===== src/rtl/pio_port_ctrl.sv =====
// pio_port_ctrl: 8-bit parallel port pin stage.
// Drives the pads from the output data register with per-bit enables taken
// from the direction register, synchronises pad inputs and raises a sticky
// flag when an input pin changes. It also runs a strobe/acknowledge output
// handshake that gives up after a bounded wait.
module pio_port_ctrl #(
    parameter int WIDTH       = 8,
    parameter int STB_CYCLES  = 2,
    parameter int ACK_TIMEOUT = 255
) (
    input  logic             clk,
    input  logic             rst,
    input  logic [WIDTH-1:0] dir_q,
    input  logic             wr_en,
    input  logic [WIDTH-1:0] wr_data,
    output logic [WIDTH-1:0] rd_data,
    input  logic [WIDTH-1:0] pad_in,
    output logic [WIDTH-1:0] pad_out,
    output logic [WIDTH-1:0] pad_oe,
    output logic             stb_n,
    input  logic             ack_n,
    output logic             busy,
    output logic             chg_irq,
    output logic             wr_ovr,
    output logic             tmo,
    input  logic             irq_clr
);

    localparam logic [2:0] S_IDLE     = 3'd0;
    localparam logic [2:0] S_SETUP    = 3'd1;
    localparam logic [2:0] S_STROBE   = 3'd2;
    localparam logic [2:0] S_WAIT_ACK = 3'd3;
    localparam logic [2:0] S_WAIT_REL = 3'd4;

    localparam logic [3:0] STB_LAST = 4'(STB_CYCLES - 1);
    localparam logic [7:0] TMO_LIM  = 8'(ACK_TIMEOUT);

    // Synchronisers and change-detect history
    logic [WIDTH-1:0] pad_meta_q;
    logic [WIDTH-1:0] sin_q;
    logic [WIDTH-1:0] sin_prev_q;
    logic             ack_meta_q;
    logic             ack_s_q;
    logic [1:0]       arm_cnt_q;
    logic             armed;

    // Handshake state
    logic [2:0]       state_q, state_d;
    logic [3:0]       stb_cnt_q, stb_cnt_d;
    logic [7:0]       tmo_cnt_q, tmo_cnt_d;
    logic [7:0]       tmo_inc;
    logic             tmo_set;

    // Output-side registers
    logic [WIDTH-1:0] pad_out_q, pad_out_d;
    logic [WIDTH-1:0] pad_oe_q;
    logic [WIDTH-1:0] rd_data_q;
    logic             stb_n_q;

    // Sticky flags
    logic             chg_q, chg_d, chg_set;
    logic             ovr_q, ovr_d, ovr_set;
    logic             tmo_q, tmo_d;

    // The arm counter hides the synchroniser fill after reset, so the first
    // pad samples never look like a pin change.
    assign armed   = (arm_cnt_q == 2'd3);
    assign chg_set = armed && (|((sin_q ^ sin_prev_q) & ~dir_q));
    assign ovr_set = wr_en && (state_q != S_IDLE);
    assign tmo_inc = tmo_cnt_q + 8'd1;

    // A set in the same cycle as irq_clr wins so no event is lost.
    assign chg_d = chg_set | (chg_q & ~irq_clr);
    assign ovr_d = ovr_set | (ovr_q & ~irq_clr);
    assign tmo_d = tmo_set | (tmo_q & ~irq_clr);

    // Two-flop synchronisers for pad inputs and acknowledge, plus arm counter
    always_ff @(posedge clk or negedge rst) begin
        if (!rst) begin
            pad_meta_q <= '0;
            sin_q      <= '0;
            sin_prev_q <= '0;
            ack_meta_q <= 1'b1;
            ack_s_q    <= 1'b1;
            arm_cnt_q  <= 2'd0;
        end else begin
            pad_meta_q <= pad_in;
            sin_q      <= pad_meta_q;
            sin_prev_q <= sin_q;
            ack_meta_q <= ack_n;
            ack_s_q    <= ack_meta_q;
            if (!armed) begin
                arm_cnt_q <= arm_cnt_q + 2'd1;
            end
        end
    end

    // Handshake next-state: data is latched only on acceptance in IDLE; a
    // timeout takes priority over acknowledge progress in the wait states.
    always_comb begin
        state_d   = state_q;
        stb_cnt_d = stb_cnt_q;
        tmo_cnt_d = tmo_cnt_q;
        pad_out_d = pad_out_q;
        tmo_set   = 1'b0;
        case (state_q)
            S_IDLE: begin
                if (wr_en) begin
                    pad_out_d = wr_data;
                    state_d   = S_SETUP;
                end
            end
            S_SETUP: begin
                stb_cnt_d = 4'd0;
                state_d   = S_STROBE;
            end
            S_STROBE: begin
                if (stb_cnt_q == STB_LAST) begin
                    tmo_cnt_d = 8'd0;
                    state_d   = S_WAIT_ACK;
                end else begin
                    stb_cnt_d = stb_cnt_q + 4'd1;
                end
            end
            S_WAIT_ACK, S_WAIT_REL: begin
                tmo_cnt_d = tmo_inc;
                if (tmo_inc == TMO_LIM) begin
                    tmo_set = 1'b1;
                    state_d = S_IDLE;
                end else if ((state_q == S_WAIT_ACK) && !ack_s_q) begin
                    state_d = S_WAIT_REL;
                end else if ((state_q == S_WAIT_REL) && ack_s_q) begin
                    state_d = S_IDLE;
                end
            end
            default: begin
                state_d = S_IDLE;
            end
        endcase
    end

    // Handshake state, counters and the registered strobe
    always_ff @(posedge clk or negedge rst) begin
        if (!rst) begin
            state_q   <= S_IDLE;
            stb_cnt_q <= 4'd0;
            tmo_cnt_q <= 8'd0;
            stb_n_q   <= 1'b1;
        end else begin
            state_q   <= state_d;
            stb_cnt_q <= stb_cnt_d;
            tmo_cnt_q <= tmo_cnt_d;
            stb_n_q   <= (state_d != S_STROBE);
        end
    end

    // Pad drive, output enables and readback mux
    always_ff @(posedge clk or negedge rst) begin
        if (!rst) begin
            pad_out_q <= '0;
            pad_oe_q  <= '0;
            rd_data_q <= '0;
        end else begin
            pad_out_q <= pad_out_d;
            pad_oe_q  <= dir_q;
            rd_data_q <= (dir_q & pad_out_q) | (~dir_q & sin_q);
        end
    end

    // Sticky status flags
    always_ff @(posedge clk or negedge rst) begin
        if (!rst) begin
            chg_q <= 1'b0;
            ovr_q <= 1'b0;
            tmo_q <= 1'b0;
        end else begin
            chg_q <= chg_d;
            ovr_q <= ovr_d;
            tmo_q <= tmo_d;
        end
    end

    assign pad_out = pad_out_q;
    assign pad_oe  = pad_oe_q;
    assign rd_data = rd_data_q;
    assign stb_n   = stb_n_q;
    assign busy    = (state_q != S_IDLE);
    assign chg_irq = chg_q;
    assign wr_ovr  = ovr_q;
    assign tmo     = tmo_q;

endmodule

===== config.mk =====
export PLATFORM = ihp-sg13g2
export DESIGN_NAME = pio_port_ctrl
export DESIGN_NICKNAME = d
export VERILOG_FILES = /design/src/rtl/pio_port_ctrl.sv
export SDC_FILE = /design/constraint.sdc
export NUM_CORES = 1
export LEC_CHECK = 0
export BUFFER_PORTS_ARGS = -buffer_cell sg13g2_buf_2
export CORE_MARGIN = 20
export CORE_UTILIZATION = 48
export DETAILED_ROUTE_END_ITERATION = 8
export PLACE_DENSITY_LB_ADDON = 0.3
export SYNTH_ARGS = -nofsm -noshare
export SYNTH_HDL_FRONTEND = slang
export SYNTH_SLANG_ARGS = --single-unit

===== constraint.sdc =====
create_clock -name clk -period 1.4 [get_ports clk]
set_clock_uncertainty 0.1 [all_clocks]
set_input_delay 0.28 -clock clk [delete_from_list [all_inputs] [get_ports clk]]
set_output_delay 0.28 -clock clk [all_outputs]
set_load 0.02 [all_outputs]

==> flow_summary.yaml, run 1 <==
drt:
  dr.max_layer_used: "Metal4"
  drt_iter0_drc: 62
  wl_metal3_mm: 3.36
  num_vias: 1788
  wl_mm: 7.61
  ant_nets: 0
  first_pass_iters: 4
  vias_per_cell: 5.48
  metal2Wirelength_mm: 4.17
  wire_per_inst_um: 23.3
  wl_metal4_um: 79
  drc: 0
clock_tree:
  clk_path_buf_depth: 2
  root_buffer: "buf_4"
  cts_sinks: 71
  clk_pin_slew_worst_paths_ns: 0.03
  cts_tree: "done"
  htreeDepth: 4
  cts_buffers: 17
  clock_latency_ns: 0.33
sta:
  tightest_slew_ns: 0.210
  fanout_violations: 1
  hold_viol: 0
  setup_viol: 0
  hold-worst-slack_ns: 0.0417
  slew_headroom_pct: 91.6
  period_needed_ns: 1.28
  rsz0062_at_grt: "false"
  setup_ws_ns: 0.123
  slew_viol_final: 0
  fin_setup_tns_ns: 0
  post-route-period-util_pct: 91.2
  clock.fmax_mhz: 783
pwr:
  power_density_nw_per_um2: 935
  irDropWorstVdd_uv: 6520
  finalPower_mw: 5.88
  p_leak_nw: 250
place:
  place_congestion: 0.526
  post-place-ws_ns: 0.147
  place_area_um2: 5560
  dp_hpwl_mm: 5.69
  place_inst: 283
  io_buffers: 57
run:
  max_cap_violations: 0
yosys:
  synth.avg_cell_area_um2: 24.0
  ys_top_cells_by_area: "dfrbpq_1 (71%), mux2_1 (6.7%), o21ai_1 (3.9%), nand2_1 (1.5%), xnor2_1 (1.5%)"
  synth_top_area_share_pct: 71.5
  seq_area_frac_synth_pct: 71.5
  syn_nets: 232
  syn_area_um2: 4870
  synth_cell_types: 24
  ys_seq_elements: 71
  synthCells: 203
  yosysTopAreaCell: "dfrbpq_1"
  yosys_warnings: 1
global_route:
  grt_max_degree: 17
  grt.total_usage_pct: 5.57
  grt_overflow: 0
  grt_pass1_vias: 1873
  antenna_found_initial: 0
  grt_pass1_wl_mm: 11.8
final_layout:
  area_growth_pct: 29.1
  fillers: 431
  postLayoutCoreUtil_pct: 66.3
  layout_commonest_cell: "dfrbpq_1"
  nets: 348
  final_cells: 326
  final_cell_mix: "dfrbpq_1 (71), buf_2 (58), buf_1 (27)"
  diodes: 0
  drive_gt1_share_pct: 23.6
  final_cell_area_um2: 6290
worst_hold_path:
  min_path_type: "input port to register"
  whs_endpoint: "pad_out[6]"
  worstHoldStart: "wr_data[6]"
  holdPathStages: 2
floorplan:
  die_area_um2: 19800
  initial_core_util_pct: 51.3
  chipHeight_um: 141
  num_rows: 25
  ioPinCount: 58
  core_area_um2: 9480
  tap_cells: 0
  chipWidth_um: 141
setup_path:
  reg2reg_slack_ns: 0.13
  crit_type: "register to output port"
  crit_arrival_ns: 0.90
  timing.rr.start: "tmo_cnt_q[6]"
  path_max_fanout: 8
  worstRegToRegCells: 6
  r2r-end: "stb_cnt_q[0]"
  cp_data_required_time_ns: 1.02
  cp-end-kind: "output port"
  critPathLaunchType: "register"
outcome:
  violations: "fanout limit"
  outcome: "finished with violations"
flip-flops by register name (all words and copies together), names as in the netlist:
| register | flops |
|---|---|
| ack_meta_q | 1 |
| ack_s_q | 1 |
| arm_cnt_q | 2 |
| chg_irq | 1 |
| pad_meta_q | 8 |
| pad_oe | 8 |
| pad_out | 8 |
| rd_data | 8 |
| sin_prev_q | 8 |
| sin_q | 8 |
| state_q | 3 |
| stb_cnt_q | 4 |
| stb_n | 1 |
| tmo | 1 |
| tmo_cnt_q | 8 |
| wr_ovr | 1 |
worst max-delay path: stages (launching register included):
cell	delay [ns]
dfrbpq_1	0.25
nor3_2	0.14
inv_1	0.07
buf_2	0.10
cells in the mapped netlist (all sizes together):
cell	instances
nor3	6
a21o	5
a21oi	6
nand2b	7
buf	6
nand2	10
a221oi	1
inv	10
o21ai	21
or2	3
a22oi	3
mux2	18
xnor2	5
nand4	2
xor2	5
nand3	4
nor2b	3
nor4	2
and4	2
nor2	7
nand3b	1
and2	5
dfrbpq	71
kinds of logic (layout without fill, tap and decap cells):
family                 Yosys count  in the layout  share of synthesized area (%)
AND/OR/NAND/NOR                 52             52                           9.50
flip-flops                      71             71                           71.5
buffers and inverters           16            139                           2.05
multiplexers                    18             18                           6.71
AO/OA/AOI/OAI                   36             36                           7.30
XOR/XNOR                        10             10                           2.98
worst max-delay path by stage:
| stage | start | endpoint | slack [ns] | cells after the start |
|---|---|---|---|---|
| after floorplan | tmo_cnt_q[5] | stb_cnt_q[0] | 0.1 | 5 |
| after CTS | state_q[1] | busy | 0.05 | 3 |
| after global placement | tmo_cnt_q[6] | stb_cnt_q[0] | 0.16 | 6 |
| final | state_q[1] | busy | 0.12 | 3 |
| after global routing | tmo_cnt_q[6] | stb_cnt_q[0] | 0.02 | 6 |
| after detailed placement | tmo_cnt_q[6] | stb_cnt_q[0] | 0.15 | 6 |
report_power, final:
| part | internal (mW) | switching [mW] |
|---|---|---|
| Combinational | 0.518 | 0.565 |
| Clock | 0.878 | 0.521 |
| Sequential | 3.21 | 0.182 |
per-layer routing:
| metal | GRT usage, % | vias to the layer above |
|---|---|---|
| Metal1 | - | 1003 |
| Metal2 | 14.1 | 761 |
| Metal3 | 8.79 | 24 |
| Metal4 | 0 | 0 |
| Metal5 | 0 | - |
what timing repair did:
action                                  CTS  global route
hold endpoints to repair                 17             0
hold buffers                             17             0
endpoints found under the setup margin    0             1
setup buffers                             0             0
resized for setup                         0             1
cell type report:
class / instances / area, um2 / share of cell area [%]
clock inverter: 9 / 49.0 / 0.779
multi-input combinational: 116 / 1300 / 20.6
sequential: 71 / 3480 / 55.3
timing repair buffer: 103 / 1010 / 16.1
clock buffer: 17 / 392 / 6.24
inverter: 10 / 54.4 / 0.866
Note: power is estimated with default switching activity, not from simulation.
==> run 2, diff against run 1 <==
--- a/config.mk
+++ b/config.mk
@@ -7,7 +7,8 @@
 export LEC_CHECK = 0
 export BUFFER_PORTS_ARGS = -buffer_cell sg13g2_buf_2
 export CORE_MARGIN = 20
-export CORE_UTILIZATION = 48
+export CORE_UTILIZATION = 50
+export CTS_BUF_LIST = sg13g2_buf_2
 export DETAILED_ROUTE_END_ITERATION = 8
 export PLACE_DENSITY_LB_ADDON = 0.3
 export SYNTH_ARGS = -nofsm -noshare
==> flow_summary.yaml, run 2 (same netlist as run 1, synthesis figures left out) <==
clock_tree:
  cts_setup_buffers: 0
  cts_sinks: 71
  clock_latency_ns: 0.31
  root_buffer: "buf_2"
  cts_buffers: 17
  cts_tree: "done"
  htreeDepth: 4
  clk_pin_slew_worst_paths_ns: 0.06
  clk_path_buf_depth: 2
drt:
  wire_per_inst_um: 24.9
  drt_iter0_drc: 104
  drc: 0
  ant_nets: 0
  num_vias: 1821
  first_pass_iters: 4
  vias_per_cell: 5.69
  wl_mm: 7.98
setup_path:
  max_stage_delay_ns: 0.24
  critPathLaunch: "tmo_cnt_q[2]"
  timing.rr.start: "tmo_cnt_q[2]"
  crit_type: "register to register"
  critPathLaunchType: "register"
  crit_path_cell_trace: "and4_1, nand4_1, a221oi_1, buf_1, a21oi_1, a21o_1"
  crit_buf_inv: 1
  crit_arrival_ns: 1.39
  cp-end-kind: "register"
  path_delay_family: "compound AO/OA/AOI/OAI gates"
  slowest_stage: "dfrbpq_1"
  cp_data_required_time_ns: 1.51
  path_max_fanout: 6
floorplan:
  ioPinCount: 58
  chipWidth_um: 139
  core_area_um2: 9300
  chipHeight_um: 139
  die_area_um2: 19200
  tap_cells: 0
  num_rows: 25
  initial_core_util_pct: 52.4
sta:
  slew_headroom_pct: 91.5
  period_needed_ns: 1.28
  setup_viol: 0
  fanout_violations: 1
  clock.fmax_mhz: 782
  hold_viol: 0
  fin_setup_tns_ns: 0
  rsz0062_at_grt: "false"
  tightest_slew_ns: 0.214
  post-route-period-util_pct: 91.4
  slew_viol_final: 0
global_route:
  grt_max_degree: 17
  grt.total_usage_pct: 5.96
  antenna_found_initial: 0
  grt_pass1_wl_mm: 12.4
  grt_overflow: 0
  grt_pass1_vias: 1890
final_layout:
  area_growth_pct: 23.7
  nets: 342
  postLayoutCoreUtil_pct: 64.8
  diodes: 0
  layout_commonest_cell: "buf_2"
  final_cells: 320
  drive_gt1_share_pct: 25.9
  final_cell_mix: "buf_2 (81), dfrbpq_1 (71), o21ai_1 (21)"
  fillers: 445
worst_hold_path:
  min_path_type: "input port to register"
  worstHoldStart: "wr_data[2]"
run:
  max_cap_violations: 0
pwr:
  irDropWorstVdd_uv: 4650
  p_leak_nw: 244
  power_density_nw_per_um2: 860
place:
  dp_hpwl_mm: 5.83
  place_congestion: 0.520
  place_inst: 277
  io_buffers: 57
outcome:
  outcome: "finished with violations"
  violations: "fanout limit"
==> run 2: timing repair <==
item	4_1_cts	5_1_grt
hold buffers	17	0
endpoints found under the setup margin	0	1
endpoints found under the hold margin	17	0
gates resized for setup	0	1
==> run 2: path summary, 6_finish.rpt <==
path | end | slack, ns | cells after the start
worst min register to register | sin_q[6] | 0.10 | 0
max in group asynchronous | pad_out[5] | 0.71 | 3
worst max-delay path | stb_cnt_q[0] | 0.12 | 6
min in group asynchronous | stb_cnt_q[1] | 0.12 | 1
worst min-delay path | pad_out[2] | 0.05 | 2
worst max register to register | stb_cnt_q[0] | 0.12 | 6
==> run 2: worst register-to-register path: cells and delay by family (launching register included) <==
family,cells,stage delay (ns)
AOI/OAI and AO/OA,3,0.39
DFF,1,0.24
buffers and inverters,1,0.16
and+or+nand+nor,2,0.28
==> run 2: routing by layer <==
| metal | routed length [um] | vias to the layer above | GRT usage [%] |
|---|---|---|---|
| Metal4 | 78 | 0 | 0 |
| Metal1 | - | 976 | - |
| Metal5 | 0 | - | 0 |
| Metal2 | 4450 | 820 | 15.3 |
| Metal3 | 3460 | 25 | 9.25 |
==> run 2: layout make-up <==
cell class | count | area, um2 | area share [%]
flip-flops and latches | 71 | 3480 | 57.7
multi-input cells | 116 | 1300 | 21.5
repair buffers | 97 | 991 | 16.4
clock buffers | 17 | 154 | 2.56
inverters | 10 | 54.4 | 0.904
clock inverters | 9 | 49.0 | 0.813
==> run 2: metrics by stage <==
step                      worst slack [ns]  power (mW)  hold WS (ns)  area (um2)
after floorplan                     0.0973        4.06        0.0836        4870
after global placement               0.154        4.45        0.0837        5540
after detailed placement             0.139        4.49        0.0842        5540
after CTS                           0.0514        5.20        0.0365        6020
after global routing                0.0432        5.41       0.00109        6020
final                                0.121        5.18        0.0509        6020
==> run 2: where the power goes <==
part	switching (mW)	internal [mW]
combinational	0.586	0.517
sequential	0.186	3.19
clock	0.444	0.255
total	1.22	3.97
==> run 3, diff against run 2 <==
--- a/config.mk
+++ b/config.mk
@@ -6,7 +6,6 @@
 export NUM_CORES = 1
 export LEC_CHECK = 0
 export BUFFER_PORTS_ARGS = -buffer_cell sg13g2_buf_2
-export CORE_MARGIN = 20
 export CORE_UTILIZATION = 50
 export CTS_BUF_LIST = sg13g2_buf_2
 export DETAILED_ROUTE_END_ITERATION = 8
==> flow_summary.yaml, run 3 (same netlist as run 1, synthesis figures left out) <==
place:
  place_area_um2: 5540
  place_inst: 279
  place_congestion: 0.453
  io_buffers: 57
  dp_hpwl_mm: 5.56
sta:
  setup_viol: 0
  slew_headroom_pct: 91.8
  slew_viol_final: 0
  post-route-period-util_pct: 91.7
  hold_viol: 0
  rsz0062_at_grt: "false"
  tightest_slew_ns: 0.207
  clock.fmax_mhz: 779
  fanout_violations: 1
  period_needed_ns: 1.28
  hold-worst-slack_ns: 0.0487
  fin_setup_tns_ns: 0
setup_path:
  critPathLaunch: "tmo_cnt_q[1]"
  crit_type: "register to register"
  cp-end-kind: "register"
  critPathLaunchType: "register"
  path_max_fanout: 6
  timing.rr.start: "tmo_cnt_q[1]"
  crit_arrival_ns: 1.39
  cp_data_required_time_ns: 1.51
clock_tree:
  clk_path_buf_depth: 2
  root_buffer: "buf_2"
  clk_pin_slew_worst_paths_ns: 0.06
  cts_tree: "done"
  cts_sinks: 71
  cts_setup_buffers: 0
  clock_latency_ns: 0.32
  htreeDepth: 4
  cts_buffers: 17
outcome:
  violations: "fanout limit"
  outcome: "finished with violations"
global_route:
  grt_max_degree: 17
  grt_pass1_vias: 1860
  grt_pass1_wl_mm: 11.9
  antenna_found_initial: 0
  grt_overflow: 0
  grt.total_usage_pct: 6.13
drt:
  ant_nets: 0
  first_pass_iters: 5
  drt_iter0_drc: 96
  wire_per_inst_um: 22.8
  drc: 0
  wl_mm: 7.42
  num_vias: 1758
  vias_per_cell: 5.39
floorplan:
  num_rows: 25
  tap_cells: 0
  chipHeight_um: 134
  chipWidth_um: 134
  core_area_um2: 9300
  die_area_um2: 17900
  ioPinCount: 58
  initial_core_util_pct: 52.4
pwr:
  irDropWorstVdd_uv: 8390
  p_leak_nw: 245
  power_density_nw_per_um2: 845
final_layout:
  multi_input_area_um2: 1300
  fillers: 427
  final_cell_area_um2: 6100
  seq_area_um2: 3480
  nets: 348
  postLayoutCoreUtil_pct: 65.6
  diodes: 0
  final_cell_mix: "buf_2 (77), dfrbpq_1 (71), o21ai_1 (21), dlygate4sd3_1 (21), buf_1 (21)"
  area_growth_pct: 25.2
  final_cells: 326
  layout_commonest_cell: "buf_2"
  drive_gt1_share_pct: 24.2
worst_hold_path:
  worstHoldStart: "wr_data[1]"
  min_path_type: "input port to register"
run:
  max_cap_violations: 0
[run 3: cell count changes in the layout (fill, tap and decap cells not counted), sizes merged]
cell / change
buf: +2
dlygate4sd3: +4
[run 3: repair_timing]
item                                    4_1_cts  5_1_grt
resized for setup                             0        1
hold buffers                                 17        4
endpoints found under the setup margin        0        1
endpoints found under the hold margin        17        4
[run 3: stage by stage]
step / total power, mW / setup WS [ns]
6_report: 5.15 / 0.116
5_1_grt: 5.41 / 0.00982
4_1_cts: 5.18 / 0.0542
3_5_place_dp: 4.48 / 0.125
3_3_place_gp: 4.45 / 0.151
2_1_floorplan: 4.06 / 0.0973
[run 3: final timing paths]
check	endpoint	slack [ns]	cells past startpoint
setup / recovery	tmo_cnt_q[7]	0.12	6
setup reg to reg	tmo_cnt_q[7]	0.12	6
min in group asynchronous	chg_irq	0.17	2
max in group asynchronous	pad_out[7]	0.69	3
hold / removal	pad_out[1]	0.05	2
hold reg to reg	sin_q[6]	0.09	0
[run 3: per-layer routing]
metal	track usage [%]	vias up	routed length (um)
Metal5	0	-	0
Metal4	0.105	0	157
Metal3	9.07	22	3010
Metal2	16.2	746	4250
Metal1	-	990	-
[run 3: worst max-delay path: stages, from the launching register on]
cell,delay (ns)
dfrbpq_1,0.19
buf_1,0.14
and4_1,0.20
and2_1,0.12
nor2b_1,0.15
nand3_1,0.13
mux2_1,0.15
[run 3: power breakdown]
group / switching [mW] / internal, mW
clock: 0.423 / 0.255
combinational: 0.568 / 0.523
sequential: 0.185 / 3.20
total: 1.18 / 3.97
[run 3: final cells by class]
| type | instances | share of cell area, % |
|---|---|---|
| timing repair buffer | 103 | 17.4 |
| multi-input combinational | 116 | 21.3 |
| sequential | 71 | 57.1 |
| inverter | 10 | 0.893 |
| clock inverter | 9 | 0.804 |
| clock buffer | 17 | 2.53 |
